This design was run with modified .lib files in place of the original ASAP7 PDK's. Gate delays, capacitances and power were changed (see the excerpt below), so these are not the results of the original ASAP7. The PDK's .lef, .gds and wire RC files are unchanged.

`src/rtl/pipeline_ctrl_pkg.sv`:
```
// Shared types for the rvga pipeline controller: register index, controller
// state encoding and the grouped stall/flush bundle.
package pipeline_ctrl_pkg;

    localparam int REG_W = 5;

    typedef logic [REG_W-1:0] rvga_reg;

    typedef enum logic [1:0] {
        RUN      = 2'd0,
        MEM_WAIT = 2'd1,
        HALTED   = 2'd2
    } rvga_ctrl_state;

    typedef struct packed {
        logic stall_if;
        logic stall_id;
        logic stall_ex;
        logic stall_mem;
        logic stall_wb;
        logic flush_id;
        logic flush_ex;
    } rvga_stall_s;

    localparam rvga_stall_s STALL_NONE     = rvga_stall_s'(7'b00000_00);
    localparam rvga_stall_s STALL_ALL      = rvga_stall_s'(7'b11111_00);
    localparam rvga_stall_s STALL_REDIRECT = rvga_stall_s'(7'b00000_11);
    localparam rvga_stall_s STALL_BUBBLE   = rvga_stall_s'(7'b11000_01);

endpackage

```
`src/rtl/pipeline_ctrl_hazard.sv`:
```
// Combinational load-use comparator between the decode operands and the load
// sitting in execute; also intended for reuse by the forwarding unit.
module hazard_detect
    import pipeline_ctrl_pkg::*;
(
    input  logic [REG_W-1:0] id_rs1_i,
    input  logic [REG_W-1:0] id_rs2_i,
    input  logic             id_rs1_r_v_i,
    input  logic             id_rs2_r_v_i,
    input  logic [REG_W-1:0] ex_rd_i,
    input  logic             ex_ld_v_i,
    output logic             hazard_o
);

    logic rs1_match;
    logic rs2_match;

    assign rs1_match = id_rs1_r_v_i && (id_rs1_i == ex_rd_i);
    assign rs2_match = id_rs2_r_v_i && (id_rs2_i == ex_rd_i);

    // x0 is hardwired to zero, so a load targeting it never creates a dependency.
    assign hazard_o  = ex_ld_v_i && (ex_rd_i != '0) && (rs1_match || rs2_match);

endmodule

```
`src/rtl/pipeline_ctrl.sv`:
```
// Stall/flush sequencer for the 5-stage rvga pipeline: load-use bubbles,
// redirects, data-memory waits with a sticky timeout, halt/resume, perf counters.
module pipeline_ctrl
    import pipeline_ctrl_pkg::*;
#(
    parameter int unsigned CNT_WIDTH_P = 32,
    parameter int unsigned TIMEOUT_P   = 255
) (
    input  logic                   clk_i,
    input  logic                   rst_i,
    input  logic [REG_W-1:0]       id_rs1_i,
    input  logic [REG_W-1:0]       id_rs2_i,
    input  logic                   id_rs1_r_v_i,
    input  logic                   id_rs2_r_v_i,
    input  logic [REG_W-1:0]       ex_rd_i,
    input  logic                   ex_ld_v_i,
    input  logic                   redirect_v_i,
    input  logic                   dmem_req_v_i,
    input  logic                   dmem_ack_i,
    input  logic                   halt_v_i,
    input  logic                   resume_i,
    output logic                   stall_if_o,
    output logic                   stall_id_o,
    output logic                   stall_ex_o,
    output logic                   stall_mem_o,
    output logic                   stall_wb_o,
    output logic                   flush_id_o,
    output logic                   flush_ex_o,
    output logic                   halted_o,
    output logic                   timeout_o,
    output logic [CNT_WIDTH_P-1:0] stall_cnt_o,
    output logic [CNT_WIDTH_P-1:0] bubble_cnt_o
);

    localparam int unsigned WAIT_W = $clog2(TIMEOUT_P + 1);
    localparam logic [WAIT_W-1:0] TIMEOUT_C = WAIT_W'(TIMEOUT_P);
    localparam logic [WAIT_W-1:0] WAIT_ONE  = WAIT_W'(1);

    rvga_ctrl_state          state_q, state_d;
    logic [WAIT_W-1:0]       wait_cnt_q, wait_cnt_d;
    logic                    timeout_q, timeout_d;
    logic [CNT_WIDTH_P-1:0]  stall_cnt_q, stall_cnt_d;
    logic [CNT_WIDTH_P-1:0]  bubble_cnt_q, bubble_cnt_d;

    logic                    hazard;
    rvga_stall_s             run_ctrl;
    logic                    run_bubble;
    rvga_stall_s             ctrl;
    rvga_stall_s             ctrl_out;
    logic                    bubble;

    hazard_detect u_hazard (
        .id_rs1_i     (id_rs1_i),
        .id_rs2_i     (id_rs2_i),
        .id_rs1_r_v_i (id_rs1_r_v_i),
        .id_rs2_r_v_i (id_rs2_r_v_i),
        .ex_rd_i      (ex_rd_i),
        .ex_ld_v_i    (ex_ld_v_i),
        .hazard_o     (hazard)
    );

    // Redirect/load-use response shared by RUN and the MEM_WAIT ack cycle.
    assign run_ctrl   = redirect_v_i ? STALL_REDIRECT :
                        hazard       ? STALL_BUBBLE   : STALL_NONE;
    assign run_bubble = !redirect_v_i && hazard;

    // NOTE: every signal driven here gets a default first, so no path can infer a latch.
    always_comb begin
        state_d    = state_q;
        wait_cnt_d = wait_cnt_q;
        ctrl       = STALL_NONE;
        bubble     = 1'b0;

        unique case (state_q)
            RUN: begin
                if (halt_v_i) begin
                    ctrl    = STALL_ALL;
                    state_d = HALTED;
                end else if (dmem_req_v_i && !dmem_ack_i) begin
                    ctrl       = STALL_ALL;
                    state_d    = MEM_WAIT;
                    wait_cnt_d = WAIT_ONE;
                end else begin
                    ctrl   = run_ctrl;
                    bubble = run_bubble;
                end
            end
            MEM_WAIT: begin
                if (!dmem_ack_i) begin
                    ctrl       = STALL_ALL;
                    wait_cnt_d = (wait_cnt_q == TIMEOUT_C) ? wait_cnt_q : wait_cnt_q + WAIT_ONE;
                end else begin
                    ctrl       = run_ctrl;
                    bubble     = run_bubble;
                    state_d    = RUN;
                    wait_cnt_d = '0;
                end
            end
            HALTED: begin
                ctrl = STALL_ALL;
                if (resume_i) begin
                    state_d = RUN;
                end
            end
            default: begin
                state_d    = RUN;
                wait_cnt_d = '0;
            end
        endcase
    end

    assign timeout_d    = timeout_q || (wait_cnt_d == TIMEOUT_C);
    assign stall_cnt_d  = stall_cnt_q + CNT_WIDTH_P'(ctrl.stall_wb);
    assign bubble_cnt_d = bubble_cnt_q + CNT_WIDTH_P'(bubble);

    // NOTE: sequential state uses non-blocking assignments so all registers update together.
    always_ff @(posedge clk_i or posedge rst_i) begin
        if (rst_i) begin
            state_q      <= RUN;
            wait_cnt_q   <= '0;
            timeout_q    <= 1'b0;
            stall_cnt_q  <= '0;
            bubble_cnt_q <= '0;
        end else begin
            state_q      <= state_d;
            wait_cnt_q   <= wait_cnt_d;
            timeout_q    <= timeout_d;
            stall_cnt_q  <= stall_cnt_d;
            bubble_cnt_q <= bubble_cnt_d;
        end
    end

    // Held inputs could otherwise re-assert stalls while reset is still active.
    assign ctrl_out = rst_i ? STALL_NONE : ctrl;

    assign stall_if_o   = ctrl_out.stall_if;
    assign stall_id_o   = ctrl_out.stall_id;
    assign stall_ex_o   = ctrl_out.stall_ex;
    assign stall_mem_o  = ctrl_out.stall_mem;
    assign stall_wb_o   = ctrl_out.stall_wb;
    assign flush_id_o   = ctrl_out.flush_id;
    assign flush_ex_o   = ctrl_out.flush_ex;
    assign halted_o     = (state_q == HALTED);
    assign timeout_o    = timeout_q;
    assign stall_cnt_o  = stall_cnt_q;
    assign bubble_cnt_o = bubble_cnt_q;

endmodule
```
`config.mk`:
```
export PLATFORM = asap7
export DESIGN_NAME = pipeline_ctrl
export DESIGN_NICKNAME = d
export VERILOG_FILES = /design/src/rtl/pipeline_ctrl_pkg.sv /design/src/rtl/pipeline_ctrl_hazard.sv /design/src/rtl/pipeline_ctrl.sv
export SDC_FILE = /design/constraint.sdc
export NUM_CORES = 1
export LEC_CHECK = 0
export ABC_AREA = 0
export BUFFER_PORTS_ARGS = -buffer_cell BUFx2_ASAP7_75t_R
export CORE_ASPECT_RATIO = 0.6
export CORE_MARGIN = 2
export CORE_UTILIZATION = 55
export CORNER = TC
export CTS_BUF_LIST = BUFx2_ASAP7_75t_R BUFx4_ASAP7_75t_R BUFx8_ASAP7_75t_R
export CTS_CLUSTER_SIZE = 28
export DETAILED_ROUTE_END_ITERATION = 6
export PLACE_DENSITY = 0.88
export SLEW_MARGIN = 20
export SYNTH_ARGS = -nofsm -noshare
export SYNTH_HDL_FRONTEND = slang
export SYNTH_SLANG_ARGS = --single-unit
export TC_NLDM_LIB_FILES = /design/modified/asap7sc7p5t_AO_RVT_TT_nldm_211120.lib /design/modified/asap7sc7p5t_INVBUF_RVT_TT_nldm_220122.lib /design/modified/asap7sc7p5t_OA_RVT_TT_nldm_211120.lib /design/modified/asap7sc7p5t_SIMPLE_RVT_TT_nldm_211120.lib /design/modified/asap7sc7p5t_SEQ_RVT_TT_nldm_220123.lib
```
`constraint.sdc`:
```
# times in ps, capacitances in fF
create_clock -name clk_i -period 870 [get_ports clk_i]
set_input_delay 130.5 -clock clk_i [delete_from_list [all_inputs] [get_ports clk_i]]
set_output_delay 130.5 -clock clk_i [all_outputs]
set_load 0.5 [all_outputs]
```
`asap7_excerpts/config.mk`:
```
# Excerpt of asap7/config.mk
# A value set with ?= is a default, which the design's own settings replace.
export DONT_USE_CELLS          = *x1p*_ASAP7* *xp*_ASAP7*
export DONT_USE_CELLS          += SDF* ICG*
export PLACE_DENSITY ?= 0.60
export MIN_ROUTING_LAYER       ?= M2
export MIN_CLK_ROUTING_LAYER   ?= M4
export MAX_ROUTING_LAYER       ?= M7
```
`asap7_excerpts/tech.lef`:
```
# Excerpt of asap7/lef/asap7_tech_1x_201209.lef
LAYER M2
  TYPE ROUTING ;
  DIRECTION HORIZONTAL ;
  WIDTH 0.018 ;
  PITCH 0.045 0.036 ;
END M2
LAYER M3
  TYPE ROUTING ;
  DIRECTION VERTICAL ;
  PITCH 0.036 ;
  WIDTH 0.018 ;
END M3
LAYER M4
  TYPE ROUTING ;
  DIRECTION HORIZONTAL ;
  PITCH 0.048 ;
  WIDTH 0.024 ;
END M4
LAYER M5
  TYPE ROUTING ;
  DIRECTION VERTICAL ;
  PITCH 0.048 ;
  WIDTH 0.024 ;
END M5
LAYER M6
  TYPE ROUTING ;
  DIRECTION HORIZONTAL ;
  PITCH 0.064 ;
  WIDTH 0.032 ;
END M6
LAYER M7
  TYPE ROUTING ;
  DIRECTION VERTICAL ;
  PITCH 0.064 ;
  WIDTH 0.032 ;
  TYPE ROUTING ;
  DIRECTION VERTICAL ;
END M7
# Excerpt of asap7/lef/asap7sc7p5t_28_R_1x_220121a.lef
SITE asap7sc7p5t
  CLASS CORE ;
  SIZE 0.054 BY 0.270 ;
END asap7sc7p5t
```
`asap7_excerpts/setRC.tcl`:
```
# Excerpt of asap7/setRC.tcl
# kohm/um and fF/um, for estimates until the routed wires are extracted.
set_layer_rc -layer M2 -resistance 4.62311E-02 -capacitance 1.84542E-01
set_layer_rc -layer M3 -resistance 3.63251E-02 -capacitance 1.53955E-01
set_layer_rc -layer M4 -resistance 2.03083E-02 -capacitance 1.89434E-01
set_layer_rc -layer M5 -resistance 1.93005E-02 -capacitance 1.71593E-01
set_layer_rc -layer M6 -resistance 1.18619E-02 -capacitance 1.76146E-01
set_layer_rc -layer M7 -resistance 1.25311E-02 -capacitance 1.47030E-01
set_wire_rc -signal -resistance 3.23151E-02 -capacitance 1.73323E-01
set_wire_rc -clock -resistance 5.13971E-02 -capacitance 1.44549E-01
```
`asap7_excerpts/modified/cells.lib`:
```
/* Modified .lib (not the original ASAP7 values) */
/* Excerpt of the modified library that the flow read. It holds, for a selection of cell families,
   the type with the most instances after synthesis (run 1). It also covers part of the worst setup
   path after synthesis (run 1). Some of that path's arcs have their delay table, with only the
   index points near the path's slews and loads. Where several tables fit an arc's edges, the
   slowest sets its delay; tables that set no delay on this path are left out. The other tables are
   samples, cut to their first index points. All files have the units and conditions of the first.
   Other cells, attributes and tables are omitted. */
/* /design/modified/asap7sc7p5t_AO_RVT_TT_nldm_211120.lib (modified) */
library (asap7sc7p5t_AO_RVT_TT_nldm_211120) {
  delay_model : table_lookup;
  capacitive_load_unit (1,ff);
  leakage_power_unit : "1pW";
  time_unit : "1ps";
  voltage_unit : "1V";
  nom_voltage : 0.7;
  lu_table_template (delay_template_7x7_x1) {
    variable_1 : input_net_transition;
    variable_2 : total_output_net_capacitance;
  }
  cell (AO21x1_ASAP7_75t_R) {
    area : 0.08748;
    leakage_power () {
      value : 160.16;
    }
    pin (Y) {
      direction : output;
      function : "(A1 * A2) + (B)";
      timing () {
        related_pin : "A2";
        timing_sense : positive_unate;
        timing_type : combinational;
        cell_rise (delay_template_7x7_x1) {
          index_1 ("10, 20");
          index_2 ("0.72, 1.44");
          values ( \
            "14.8467, 17.5153", \
            "17.1907, 19.8496" \
          );
        }
      }
    }
    pin (A1) {
      direction : input;
      capacitance : 0.650549;
    }
    pin (A2) {
      direction : input;
      capacitance : 0.666923;
    }
    pin (B) {
      direction : input;
      capacitance : 0.667762;
    }
  }
}
/* /design/modified/asap7sc7p5t_INVBUF_RVT_TT_nldm_220122.lib (modified) */
library (asap7sc7p5t_INVBUF_RVT_TT_nldm_211120) {
  lu_table_template (delay_template_7x7_x1) {
    variable_1 : input_net_transition;
    variable_2 : total_output_net_capacitance;
  }
  power_lut_template (power_template_7x7_x1) {
    variable_1 : input_transition_time;
    variable_2 : total_output_net_capacitance;
  }
  cell (BUFx2_ASAP7_75t_R) {
    area : 0.0729;
    leakage_power () {
      value : 242.838;
    }
    pin (Y) {
      direction : output;
      function : "A";
      timing () {
        related_pin : "A";
        timing_sense : positive_unate;
        timing_type : combinational;
        cell_rise (delay_template_7x7_x1) {
          index_1 ("10, 20");
          index_2 ("1.44, 2.88");
          values ( \
            "14.393, 16.8897", \
            "16.8779, 19.3914" \
          );
        }
      }
    }
    pin (A) {
      direction : input;
      capacitance : 0.491537;
    }
  }
  cell (INVx1_ASAP7_75t_R) {
    area : 0.04374;
    leakage_power () {
      value : 76.2266;
    }
    pin (Y) {
      direction : output;
      function : "!A";
      timing () {
        related_pin : "A";
        timing_sense : negative_unate;
        timing_type : combinational;
        cell_rise (delay_template_7x7_x1) {
          index_1 ("5, 10");
          index_2 ("23.04, 46.08");
          values ( \
            "78.9207, 154.248", \
            "80.3224, 155.647" \
          );
        }
      }
      internal_power () {
        related_pin : "A";
        rise_power (power_template_7x7_x1) {
          index_1 ("5, 10, 20");
          index_2 ("0.72, 1.44");
          values ( \
            "0.187227, 0.192126", \
            "0.179005, 0.183627", \
            "0.176122, 0.179043" \
          );
        }
      }
    }
    pin (A) {
      direction : input;
      capacitance : 0.694319;
    }
  }
}
/* /design/modified/asap7sc7p5t_OA_RVT_TT_nldm_211120.lib (modified) */
library (asap7sc7p5t_OA_RVT_TT_nldm_211120) {
  lu_table_template (delay_template_7x7_x1) {
    variable_1 : input_net_transition;
    variable_2 : total_output_net_capacitance;
  }
  cell (OA211x2_ASAP7_75t_R) {
    area : 0.11664;
    pin (Y) {
      direction : output;
      function : "(A1 * B * C) + (A2 * B * C)";
      timing () {
        related_pin : "B";
        timing_sense : positive_unate;
        timing_type : combinational;
        when : "(A1 * !A2 * C)";
        cell_rise (delay_template_7x7_x1) {
          index_1 ("160, 320");
          index_2 ("1.44, 2.88");
          values ( \
            "29.7184, 32.3064", \
            "35.7567, 38.6445" \
          );
        }
      }
    }
    pin (A1) {
      direction : input;
      capacitance : 0.468568;
    }
    pin (A2) {
      direction : input;
      capacitance : 0.496232;
    }
    pin (B) {
      direction : input;
      capacitance : 0.37806;
    }
    pin (C) {
      direction : input;
      capacitance : 0.388276;
    }
  }
  cell (OAI21x1_ASAP7_75t_R) {
    area : 0.11664;
    leakage_power () {
      value : 233.942;
    }
    pin (Y) {
      direction : output;
      function : "(!A1 * !A2) + (!B)";
    }
    pin (A1) {
      direction : input;
      capacitance : 1.0679;
    }
    pin (A2) {
      direction : input;
      capacitance : 0.914397;
    }
    pin (B) {
      direction : input;
      capacitance : 1.20066;
    }
  }
}
/* /design/modified/asap7sc7p5t_SIMPLE_RVT_TT_nldm_211120.lib (modified) */
library (asap7sc7p5t_SIMPLE_RVT_TT_nldm_211120) {
  lu_table_template (delay_template_7x7_x1) {
    variable_1 : input_net_transition;
    variable_2 : total_output_net_capacitance;
  }
  power_lut_template (power_template_7x7_x1) {
    variable_1 : input_transition_time;
    variable_2 : total_output_net_capacitance;
  }
  cell (AND2x2_ASAP7_75t_R) {
    area : 0.08748;
    leakage_power () {
      value : 262.125;
    }
    pin (Y) {
      direction : output;
      function : "(A * B)";
      timing () {
        related_pin : "A";
        timing_sense : positive_unate;
        timing_type : combinational;
        cell_rise (delay_template_7x7_x1) {
          index_1 ("5, 10, 20");
          index_2 ("1.44, 2.88");
          values ( \
            "16.6784, 19.7538", \
            "17.718, 20.7842", \
            "19.6994, 22.7604" \
          );
        }
      }
    }
    pin (A) {
      direction : input;
      capacitance : 0.526825;
    }
    pin (B) {
      direction : input;
      capacitance : 0.573691;
    }
  }
  cell (NAND2x1_ASAP7_75t_R) {
    area : 0.08748;
    leakage_power () {
      value : 107.658;
    }
    pin (Y) {
      direction : output;
      function : "(!A) + (!B)";
      timing () {
        related_pin : "A";
        timing_sense : negative_unate;
        timing_type : combinational;
        cell_rise (delay_template_7x7_x1) {
          index_1 ("5, 10, 20");
          index_2 ("0.72, 1.44, 2.88");
          values ( \
            "8.09414, 10.4062, 14.9158", \
            "9.43215, 11.8201, 16.3146", \
            "12.2855, 14.6285, 19.1787" \
          );
        }
      }
    }
    pin (A) {
      direction : input;
      capacitance : 1.109;
    }
    pin (B) {
      direction : input;
      capacitance : 1.10917;
    }
  }
  cell (NOR2x1_ASAP7_75t_R) {
    area : 0.08748;
    leakage_power () {
      value : 132.121;
    }
    pin (Y) {
      direction : output;
      function : "(!A * !B)";
      timing () {
        related_pin : "A";
        timing_sense : negative_unate;
        timing_type : combinational;
        cell_rise (delay_template_7x7_x1) {
          index_1 ("5, 10, 20");
          index_2 ("0.72, 1.44, 2.88");
          values ( \
            "6.36236, 8.28569, 12.0747", \
            "7.39311, 9.33163, 13.1403", \
            "9.02966, 11.1867, 15.0158" \
          );
        }
      }
    }
    pin (A) {
      direction : input;
      capacitance : 1.00136;
    }
    pin (B) {
      direction : input;
      capacitance : 1.01718;
    }
  }
  cell (OR4x1_ASAP7_75t_R) {
    area : 0.10206;
    leakage_power () {
      value : 166.995;
    }
    pin (Y) {
      direction : output;
      function : "(A) + (B) + (C) + (D)";
      timing () {
        related_pin : "A";
        timing_sense : positive_unate;
        timing_type : combinational;
        cell_rise (delay_template_7x7_x1) {
          index_1 ("5, 10, 20");
          index_2 ("0.72, 1.44");
          values ( \
            "7.96293, 9.7717", \
            "8.96293, 10.7631", \
            "10.6827, 12.484" \
          );
        }
      }
    }
    pin (A) {
      direction : input;
      capacitance : 0.506749;
    }
    pin (B) {
      direction : input;
      capacitance : 0.469077;
    }
    pin (C) {
      direction : input;
      capacitance : 0.46561;
    }
    pin (D) {
      direction : input;
      capacitance : 0.482147;
    }
  }
  cell (TIEHIx1_ASAP7_75t_R) {
    area : 0.04374;
    leakage_power () {
      value : 1.86765;
    }
    pin (H) {
      direction : output;
      function : "1";
    }
  }
  cell (XNOR2x2_ASAP7_75t_R) {
    area : 0.16038;
    leakage_power () {
      value : 253.095;
    }
    pin (Y) {
      direction : output;
      function : "(A * B) + (!A * !B)";
      timing () {
        related_pin : "A";
        timing_sense : positive_unate;
        timing_type : combinational;
        when : "B";
        cell_rise (delay_template_7x7_x1) {
          index_1 ("5, 10, 20");
          index_2 ("1.44, 2.88, 5.76");
          values ( \
            "13.6299, 15.9301, 19.8804", \
            "14.3485, 16.6485, 20.5995", \
            "15.7478, 18.0401, 21.9765" \
          );
        }
      }
      internal_power () {
        related_pin : "B";
        when : "!A";
        rise_power (power_template_7x7_x1) {
          index_1 ("5, 10");
          index_2 ("1.44, 2.88");
          values ( \
            "0.940207, 0.955256", \
            "0.932605, 0.94703" \
          );
        }
      }
    }
    pin (A) {
      direction : input;
      capacitance : 1.19637;
    }
    pin (B) {
      direction : input;
      capacitance : 1.15663;
    }
  }
}
/* /design/modified/asap7sc7p5t_SEQ_RVT_TT_nldm_220123.lib (modified) */
library (asap7sc7p5t_SEQ_RVT_TT_nldm_220123) {
  lu_table_template (delay_template_7x7) {
    variable_1 : input_net_transition;
    variable_2 : total_output_net_capacitance;
  }
  power_lut_template (passive_power_template_7x1) {
    variable_1 : input_transition_time;
  }
  cell (DFFASRHQNx1_ASAP7_75t_R) {
    area : 0.37908;
    leakage_power () {
      value : 660.791;
    }
    pin (QN) {
      direction : output;
      function : "IQN";
      timing () {
        related_pin : "CLK";
        timing_sense : non_unate;
        timing_type : rising_edge;
        cell_rise (delay_template_7x7) {
          index_1 ("5, 10");
          index_2 ("0.72, 1.44, 2.88");
          values ( \
            "45.6445, 50.2606, 57.8514", \
            "47.1795, 51.7941, 59.3901" \
          );
        }
      }
    }
    pin (CLK) {
      direction : input;
      capacitance : 0.523076;
      internal_power () {
        when : "(!D * !RESETN * !SETN * !QN)";
        rise_power (passive_power_template_7x1) {
          index_1 ("5, 10");
          values ( \
            "0.309736, 0.306365" \
          );
        }
      }
    }
    pin (D) {
      direction : input;
      capacitance : 0.634697;
    }
    pin (RESETN) {
      direction : input;
      capacitance : 0.835963;
    }
    pin (SETN) {
      direction : input;
      capacitance : 1.21978;
    }
    ff (IQN,IQNN) {
      clear : "!SETN";
      clocked_on : "CLK";
      next_state : "!D";
      preset : "!RESETN";
    }
  }
}
```
# results with the modified .lib
---- Use of the excerpt's cells after synthesis (run 1) ----
cells by type
  library cell                   number  area (sq um)
  INVx1                          76      3.324
  DFFASRHQNx1                    75      28.431
  XNOR2x2                        62      9.944
  OR4x1                          26      2.654
  NOR2x1                         20      1.750
  BUFx2                          10      0.729
  AO21x1                         8       0.700
  OAI21x1                        7       0.816
  AND2x2                         7       0.612
  NAND2x1                        6       0.525
  OA211x2                        5       0.583
  TIEHIx1                        1       0.044
  types not in the excerpt (17)  98      10.833
  all cells                      401     60.944

---- Cell delays on the worst setup path before layout (run 1) ----
No wires, ideal clock.
start of the path
  kind .................................... input to output
  input arrival ........................... 130.5 ps
arc by arc
  library cell  arc    edge in and out  input slew (ps)  fanout  output load (fF)  cell delay (ps)  arrival at the output (ps)
  INVx1         A->Y   fall->rise       0.0              77      63.46             209.7            340.2
  OA211x2       B->Y   rise->rise       459.6            1       0.67              39.3             379.5
  AO21x1        A2->Y  rise->rise       13.0             2       0.99              16.6             396.1
  BUFx2         A->Y   rise->rise       11.2             1       0.50              13.1             409.1
end of the path
  arrival time ............................ 409.1 ps
  required time ........................... 739.5 ps
  setup slack ............................. 330.4 ps

# results with the modified .lib
==> reports/summary.log, run 1 <==
INFO  synthesis      asyncSetResetFlopFracSynth=1.00
INFO  outcome        run_status=completed
INFO  detailed_routing drt_first_iter_violations=65
INFO  power_and_ir_drop irDropWorstVdd=1.30mV
INFO  global_route   first_global_vias=3968
INFO  synthesis      post_synthesis_cell_type_with_the_largest_combined_area=DFFASRHQNx1
INFO  cells_and_area layout-drive-gt1-share=0.368
INFO  clock_tree     clk_transition_reported_paths=20ps
INFO  synthesis      synth.distinct_cells=29
INFO  timing         relSlewSlack=0.512
INFO  cells_and_area final_design_area_no_fill=73.5um^2
INFO  worst_setup_path worst-path-max-fanout=8
INFO  placement      place_congestion=0.576
INFO  floorplanning  die_area=214um^2
INFO  global_route   grt_pass1_wl=2.03mm
INFO  clock_tree     cts_root_buffer=BUFx4
INFO  global_route   grt.total_usage=0.0730
INFO  clock_tree     hold_buffers=0
INFO  synthesis      synth-seq-cells=75
INFO  timing         clock_skews=3.92ps
INFO  floorplanning  floorplan.core_area=106um^2
INFO  placement      dpl-instance-area=72.0um^2
INFO  floorplanning  design.portCount=98
INFO  synthesis      postSynthCellCount=401
INFO  synthesis      ys_seq_area_frac=0.467
INFO  worst_setup_path cp-end-kind=output pin
INFO  worst_setup_path cp.arrival=270ps
INFO  floorplanning  initial_utilization=0.577
INFO  cells_and_area layout.nets=596
INFO  clock_tree     numClockSinks=75
INFO  timing         worst_slew_pin_slew=156ps
INFO  synthesis      synth_top_flop_cell=DFFASRHQNx1
INFO  synthesis      most_instantiated_library_cell_after_synthesis=INVx1
INFO  placement      place.detailed.hpwl=1.02mm
INFO  clock_tree     resize_count_post_cts=0
INFO  detailed_routing wl_per_cell=2.02um
INFO  detailed_routing wl=1.28mm
INFO  power_and_ir_drop cellPowerDensity=3850nW/um^2
INFO  timing         finalHoldViolations=0
INFO  synthesis      syn_area=60.9um^2
INFO  global_route   grt_start_max_net_pins=41
INFO  timing         rsz0062_at_grt=false
INFO  clock_tree     cts_buffers=9
INFO  global_route   grt.overflow.total=0
INFO  timing         finalCriticalPeriod=401ps
INFO  placement      placed_cells=618
INFO  power_and_ir_drop power.static_leakage=88.7nW
INFO  cells_and_area syn_to_final_growth=20.6%
INFO  worst_hold_path timing.hold.worst.class=reg -> reg
INFO  detailed_routing post-route-drc-count=0
INFO  clock_tree     post-cts-setup-buffer-count=0
INFO  power_and_ir_drop post_layout_power=0.283mW
INFO  detailed_routing vias=4316
INFO  timing         finalCritPeriodShare=0.461
INFO  worst_setup_path cp-start-kind=input pin
INFO  cells_and_area finalNonFillerCells=634
INFO  detailed_routing ant_nets=0
INFO  timing         final_report_max_slew_violation_count=0
INFO  clock_tree     maximum_root_to_sink_buffer_count=2
INFO  worst_setup_path setup_cp_type=in -> out
INFO  clock_tree     cts_tree=done
INFO  cells_and_area num_antenna_cells=0
INFO  worst_setup_path cp.required=740ps
INFO  clock_tree     ctsHtreeMaxLevel=3
INFO  timing         totalNegativeSetupSlack=0ps
INFO  floorplanning  die_h=12.2um
INFO  detailed_routing vias_per_cell=6.81
INFO  clock_tree     insertion_delay=48ps
INFO  synthesis      synthTopCellsByArea=DFFASRHQNx1 (47%), XNOR2x2 (16%), INVx1 (5.5%)
INFO  synthesis      ys_warn_count=1
INFO  detailed_routing drt_pass1_iterations=3
INFO  synthesis      synth_top_area_frac=0.467
INFO  timing         clock.fmax=2500MHz
INFO  floorplanning  die-width=17.6um
INFO  job            max_cap_viol_count=0
INFO  timing         final-setup-viol-count=0
INFO  floorplanning  floorplan.rows=29
INFO  synthesis      ys_top_cells_by_count=INVx1 (76), DFFASRHQNx1 (75), XNOR2x2 (62), OR4x1 (26), OR3x1 (25)
INFO  placement      numPortBuffers=97
INFO  synthesis      synth_area_per_cell=0.152um^2
-- per-layer routing --
layer | GRT usage | vias up | wire [um]
M1 | - | 1571 | -
M2 | 0.162 | 2380 | 461
M3 | 0.138 | 306 | 605
M4 | 0.0401 | 59 | 174
M5 | 0.0192 | 0 | 41
M6 | 0 | 0 | 0
M7 | 0 | - | 0
-- worst max-delay path: stages --
cell     delay [ps]
BUFx2            16
XNOR2x2          18
AND4x1           28
AOI22x1          15
NOR2x1           27
AO21x1           21
BUFx2            14
-- layout by cell type (no fill, tap or decap), drive strengths merged --
master     instances
DFFASRHQN         75
AOI22              2
AOI21              6
NOR2              20
NAND2              6
TIEHI             75
OA211              5
AND4               4
BUF              108
OR5               20
OA21               7
AND2               8
OR4               26
OR3               25
AO211              3
OAI21              7
AND3               7
NOR3               1
NAND3              1
INV               83
XNOR2             68
OR2               11
AO21               8
-- state kept, by name, summed over array words and instances, names as in the netlist --
signal,flops
wait_cnt_q,8
bubble_cnt_o,32
state_q,2
stall_cnt_o,32
timeout_o,1
-- path summary, 6_finish.rpt --
check | endpoint | slack [ps] | depth (start not counted) | from
worst max-delay path | stall_if_o | 469 | 7 | ex_rd_i[4]
worst min-delay path | stall_cnt_o[30] | 58 | 2 | stall_cnt_o[30]
worst max register to register | bubble_cnt_o[27] | 579 | 6 | state_q[0]
worst min register to register | stall_cnt_o[30] | 58 | 2 | stall_cnt_o[30]
max in group asynchronous | bubble_cnt_o[24] | 650 | 3 | rst_i
min in group asynchronous | state_q[0] | 115 | 2 | rst_i
-- layout make-up --
class | instances | area, um^2
clock buffers | 10 | 1.02
clock inverters | 6 | 0.496
fillers | 537 | 32.2
inverters | 77 | 3.40
multi-input cells | 235 | 28.0
flip-flops and latches | 75 | 28.4
well taps | 58 | 1.69
tie cells | 75 | 3.28
repair buffers | 98 | 7.16
-- cells by family (layout without fill, tap and decap cells) --
group | Yosys count | after routing | share of synthesized area
buffers and inverters | 90 | 191 | 0.0732
flip-flops | 75 | 75 | 0.467
AO/OA/AOI/OAI | 38 | 38 | 0.0739
XOR/XNOR | 68 | 68 | 0.180
AND/OR/NAND/NOR | 129 | 129 | 0.205
other | 1 | 75 | 0.000718
-- metrics by stage --
step | hold WS (ps) | setup slack [ps] | util
2_1_floorplan | 56.7 | 330 | -
3_3_place_gp | 58.4 | 469 | 0.681
3_5_place_dp | 58.4 | 468 | 0.681
4_1_cts | 57.6 | 467 | 0.695
5_1_grt | 59.5 | 461 | 0.695
6_report | 57.9 | 469 | 0.695
-- power breakdown --
| group | total [mW] | internal, mW | switching [mW] |
|---|---|---|---|
| sequential | 0.120 | 0.105 | 0.0149 |
| combinational | 0.0888 | 0.0580 | 0.0308 |
| clock | 0.0742 | 0.0337 | 0.0405 |
No activity file was read; power rests on OpenSTA's default activity.
==> inputs of run 2 (changes only) <==
--- a/config.mk
+++ b/config.mk
@@ -9,12 +9,12 @@
 export BUFFER_PORTS_ARGS = -buffer_cell BUFx2_ASAP7_75t_R
 export CORE_ASPECT_RATIO = 0.6
 export CORE_MARGIN = 2
-export CORE_UTILIZATION = 55
+export CORE_UTILIZATION = 52
 export CORNER = TC
 export CTS_BUF_LIST = BUFx2_ASAP7_75t_R BUFx4_ASAP7_75t_R BUFx8_ASAP7_75t_R
 export CTS_CLUSTER_SIZE = 28
 export DETAILED_ROUTE_END_ITERATION = 6
-export PLACE_DENSITY = 0.88
+export PLACE_DENSITY = 0.87
 export SLEW_MARGIN = 20
 export SYNTH_ARGS = -nofsm -noshare
 export SYNTH_HDL_FRONTEND = slang
==> constraint.sdc (replaced) <==
# times in ps, capacitances in fF
create_clock -name clk_i -period 339 [get_ports clk_i]
set_input_delay 50.85 -clock clk_i [delete_from_list [all_inputs] [get_ports clk_i]]
set_output_delay 50.85 -clock clk_i [all_outputs]
set_load 0.5 [all_outputs]
# results with the modified .lib
==> run 2 against run 1 <==
Net effect:
- critical path depth decreased by 1
- routed wire length decreased by 3.5%
- combinational power increased to 2.6 times the previous value
- register-to-register slack got worse by 530 ps
- sequential power increased to 2.6 times the previous value
- count of clock-buffer cells in the layout increased by 3
- largest cell class unchanged
- largest power group unchanged
==> reports/summary.log, run 2 (synthesis gave the netlist of run 1 again) <==
INFO  outcome        run_status=completed
INFO  timing         clock_skews=2.99ps [-0.935 ps]
INFO  worst_setup_path cp-start-kind=flop
INFO  power_and_ir_drop power.static_leakage=89.3nW [+0.77%]
INFO  cells_and_area most-common-layout-cells=BUFx2 (97), INVx1 (75), DFFASRHQNx1 (75), TIEHIx1 (75), XNOR2x2 (62)
INFO  global_route   first_global_vias=3929 [-0.98%]
INFO  clock_tree     hold_buffers=0 [unchanged]
INFO  detailed_routing post-route-drc-count=0 [unchanged]
INFO  placement      place_congestion=0.587 [+2.0%]
INFO  timing         final-setup-viol-count=0 [unchanged]
INFO  cells_and_area commonest_non_fill_non_tap_cell_in_the_layout=BUFx2
INFO  power_and_ir_drop switching_power=0.214mW [+150%]
INFO  clock_tree     post-cts-setup-buffer-count=0 [unchanged]
INFO  power_and_ir_drop power_switching_share=0.286 [-0.0184]
INFO  worst_hold_path timing.hold.worst.class=in -> reg
INFO  timing         clock.fmax=3300MHz
INFO  detailed_routing vias_per_cell=6.60 [-3.1%]
INFO  power_and_ir_drop cellPowerDensity=10100nW/um^2 [+160%]
INFO  worst_setup_path cp-end-kind=output pin
INFO  global_route   grt.overflow.total=0 [unchanged]
INFO  detailed_routing vias=4195 [-2.8%]
INFO  clock_tree     cts_root_buffer=BUFx4
INFO  cells_and_area syn_to_final_growth=21.0%
INFO  placement      place.detailed.hpwl=994um [-2.7%]
INFO  global_route   top_usage_layer=M2
INFO  clock_tree     insertion_delay=47ps [about the same]
INFO  detailed_routing wl_per_cell=1.94um [-3.8%]
INFO  placement      numPortBuffers=97 [unchanged]
INFO  job            max_cap_viol_count=0 [unchanged]
INFO  global_route   use_m4=0.0409 [+0.000843]
INFO  clock_tree     resize_count_post_cts=0 [unchanged]
INFO  clock_tree     cts_buffers=9 [unchanged]
INFO  global_route   grt_pass1_wl=1.99mm [-2.0%]
INFO  worst_setup_path cp.required=288ps [-451 ps]
INFO  timing         finalCritPeriodShare=0.893
INFO  cells_and_area fin_util=0.656 [-0.0390]
INFO  clock_tree     ctsHtreeMaxLevel=3 [unchanged]
INFO  power_and_ir_drop clockPowerShare=0.285 [+0.023]
INFO  cells_and_area num_antenna_cells=0 [unchanged]
INFO  power_and_ir_drop irDropWorstVdd=3.59mV [+180%]
INFO  timing         final_report_max_slew_violation_count=0 [unchanged]
INFO  cells_and_area layout-drive-gt1-share=0.368 [unchanged]
INFO  timing         finalHoldViolations=0 [unchanged]
INFO  clock_tree     cts_tree=done
INFO  clock_tree     numClockSinks=75 [unchanged]
INFO  floorplanning  die_h=12.4um [+1.9%]
INFO  clock_tree     clk_transition_reported_paths=19ps [about the same]
INFO  timing         rsz0062_at_grt=false
INFO  timing         relSlewSlack=0.397 [-0.115]
INFO  floorplanning  design.portCount=98 [unchanged]
INFO  floorplanning  die-width=18.0um [+2.2%]
INFO  timing         finalCriticalPeriod=303ps
INFO  detailed_routing drt_pass1_iterations=4 [+1]
INFO  global_route   grt.total_usage=0.0685 [-0.00453]
INFO  floorplanning  die_area=223um^2 [+4.2%]
INFO  power_and_ir_drop power_frac_comb=0.304 [-0.010]
INFO  timing         totalNegativeSetupSlack=0ps [unchanged]
INFO  power_and_ir_drop p_seq_frac=0.411 [-0.013]
INFO  power_and_ir_drop power_report.internal_total=0.534mW [+170%]
INFO  timing         finalHoldWorstSlack=8.22ps [-49.7 ps]
INFO  worst_setup_path worst-path-max-fanout=12 [+4]
INFO  floorplanning  floorplan.core_area=112um^2 [+6.3%]
INFO  global_route   grt_start_max_net_pins=54 [+32%]
INFO  clock_tree     maximum_root_to_sink_buffer_count=2 [unchanged]
INFO  floorplanning  initial_utilization=0.542 [-0.0344]
INFO  worst_setup_path setup_cp_type=reg -> out
INFO  detailed_routing ant_nets=0 [unchanged]
INFO  cells_and_area layout.nets=596 [unchanged]
INFO  detailed_routing drt_first_iter_violations=99 [+52%]
INFO  worst_setup_path cp.arrival=252ps [-18 ps]
INFO  timing         worst_slew_pin_slew=193ps [+36.9 ps]
INFO  floorplanning  floorplan.rows=30 [+3.4%]
INFO  detailed_routing wl=1.24mm [-3.5%]
INFO  global_route   globalRoutem3Util=0.127 [-0.0115]
INFO  global_route   use_m2=0.152 [-0.00941]
## run 2: changes by cell type in the layout (fill, tap and decap cells not counted), sizes merged
| cell | delta |
|---|---|
| INV | -3 |
| BUF | +3 |
## run 2: critical path, stage by stage, from the launching register on
cell,delay (ps)
DFFASRHQNx1,90
INVx1,27
OA21x2,18
NOR2x1,15
OA211x2,25
AND2x2,16
BUFx2,14
## run 2: layout make-up
| class | instances | area (um^2) |
|---|---|---|
| Sequential cell | 75 | 28.4 |
| Timing Repair Buffer | 98 | 7.16 |
| Inverter | 77 | 3.40 |
| Clock inverter | 3 | 0.262 |
| Clock buffer | 13 | 1.47 |
| Tap cell | 60 | 1.75 |
| Fill cell | 576 | 38.7 |
| Multi-Input combinational cell | 235 | 28.0 |
| Tie cell | 75 | 3.28 |
## run 2: power groups by stage
stage               Clock, mW  Sequential, mW  Combinational, mW
floorplan                   0           0.306              0.172
global placement            0           0.312              0.227
detailed placement          0           0.313              0.230
CTS                     0.215           0.307              0.230
global route            0.224           0.310              0.239
finish                  0.213           0.307              0.227
## run 2: path summary, 6_finish.rpt
check / startpoint / to / slack [ps] / cells after the start
setup / recovery: state_q[0] / flush_id_o / 36 / 6
min in group asynchronous: rst_i / state_q[1] / 22 / 2
hold reg to reg: stall_cnt_o[26] / stall_cnt_o[27] / 58 / 2
max in group asynchronous: rst_i / stall_cnt_o[5] / 201 / 3
hold / removal: resume_i / state_q[1] / 8 / 2
setup reg to reg: state_q[0] / bubble_cnt_o[30] / 53 / 6
## run 2: stage by stage
| step | cells | cell area (um^2) | power (mW) | worst slack, ps |
|---|---|---|---|---|
| after CTS | 636 | 73.8 | 0.752 | 36.2 |
| after floorplan | 475 | 64.2 | 0.478 | 70.8 |
| after global routing | 636 | 73.8 | 0.773 | 25.2 |
| final | 636 | 73.8 | 0.748 | 36.1 |
| after global placement | 620 | 72.0 | 0.539 | 65.9 |
| after detailed placement | 620 | 72.0 | 0.543 | 61.9 |
## run 2: per-layer routing
layer  up-vias  wire [um]
M6           0          0
M5           0         38
M1        1573          -
M3         275        567
M7           -          0
M2        2295        446
M4          52        184
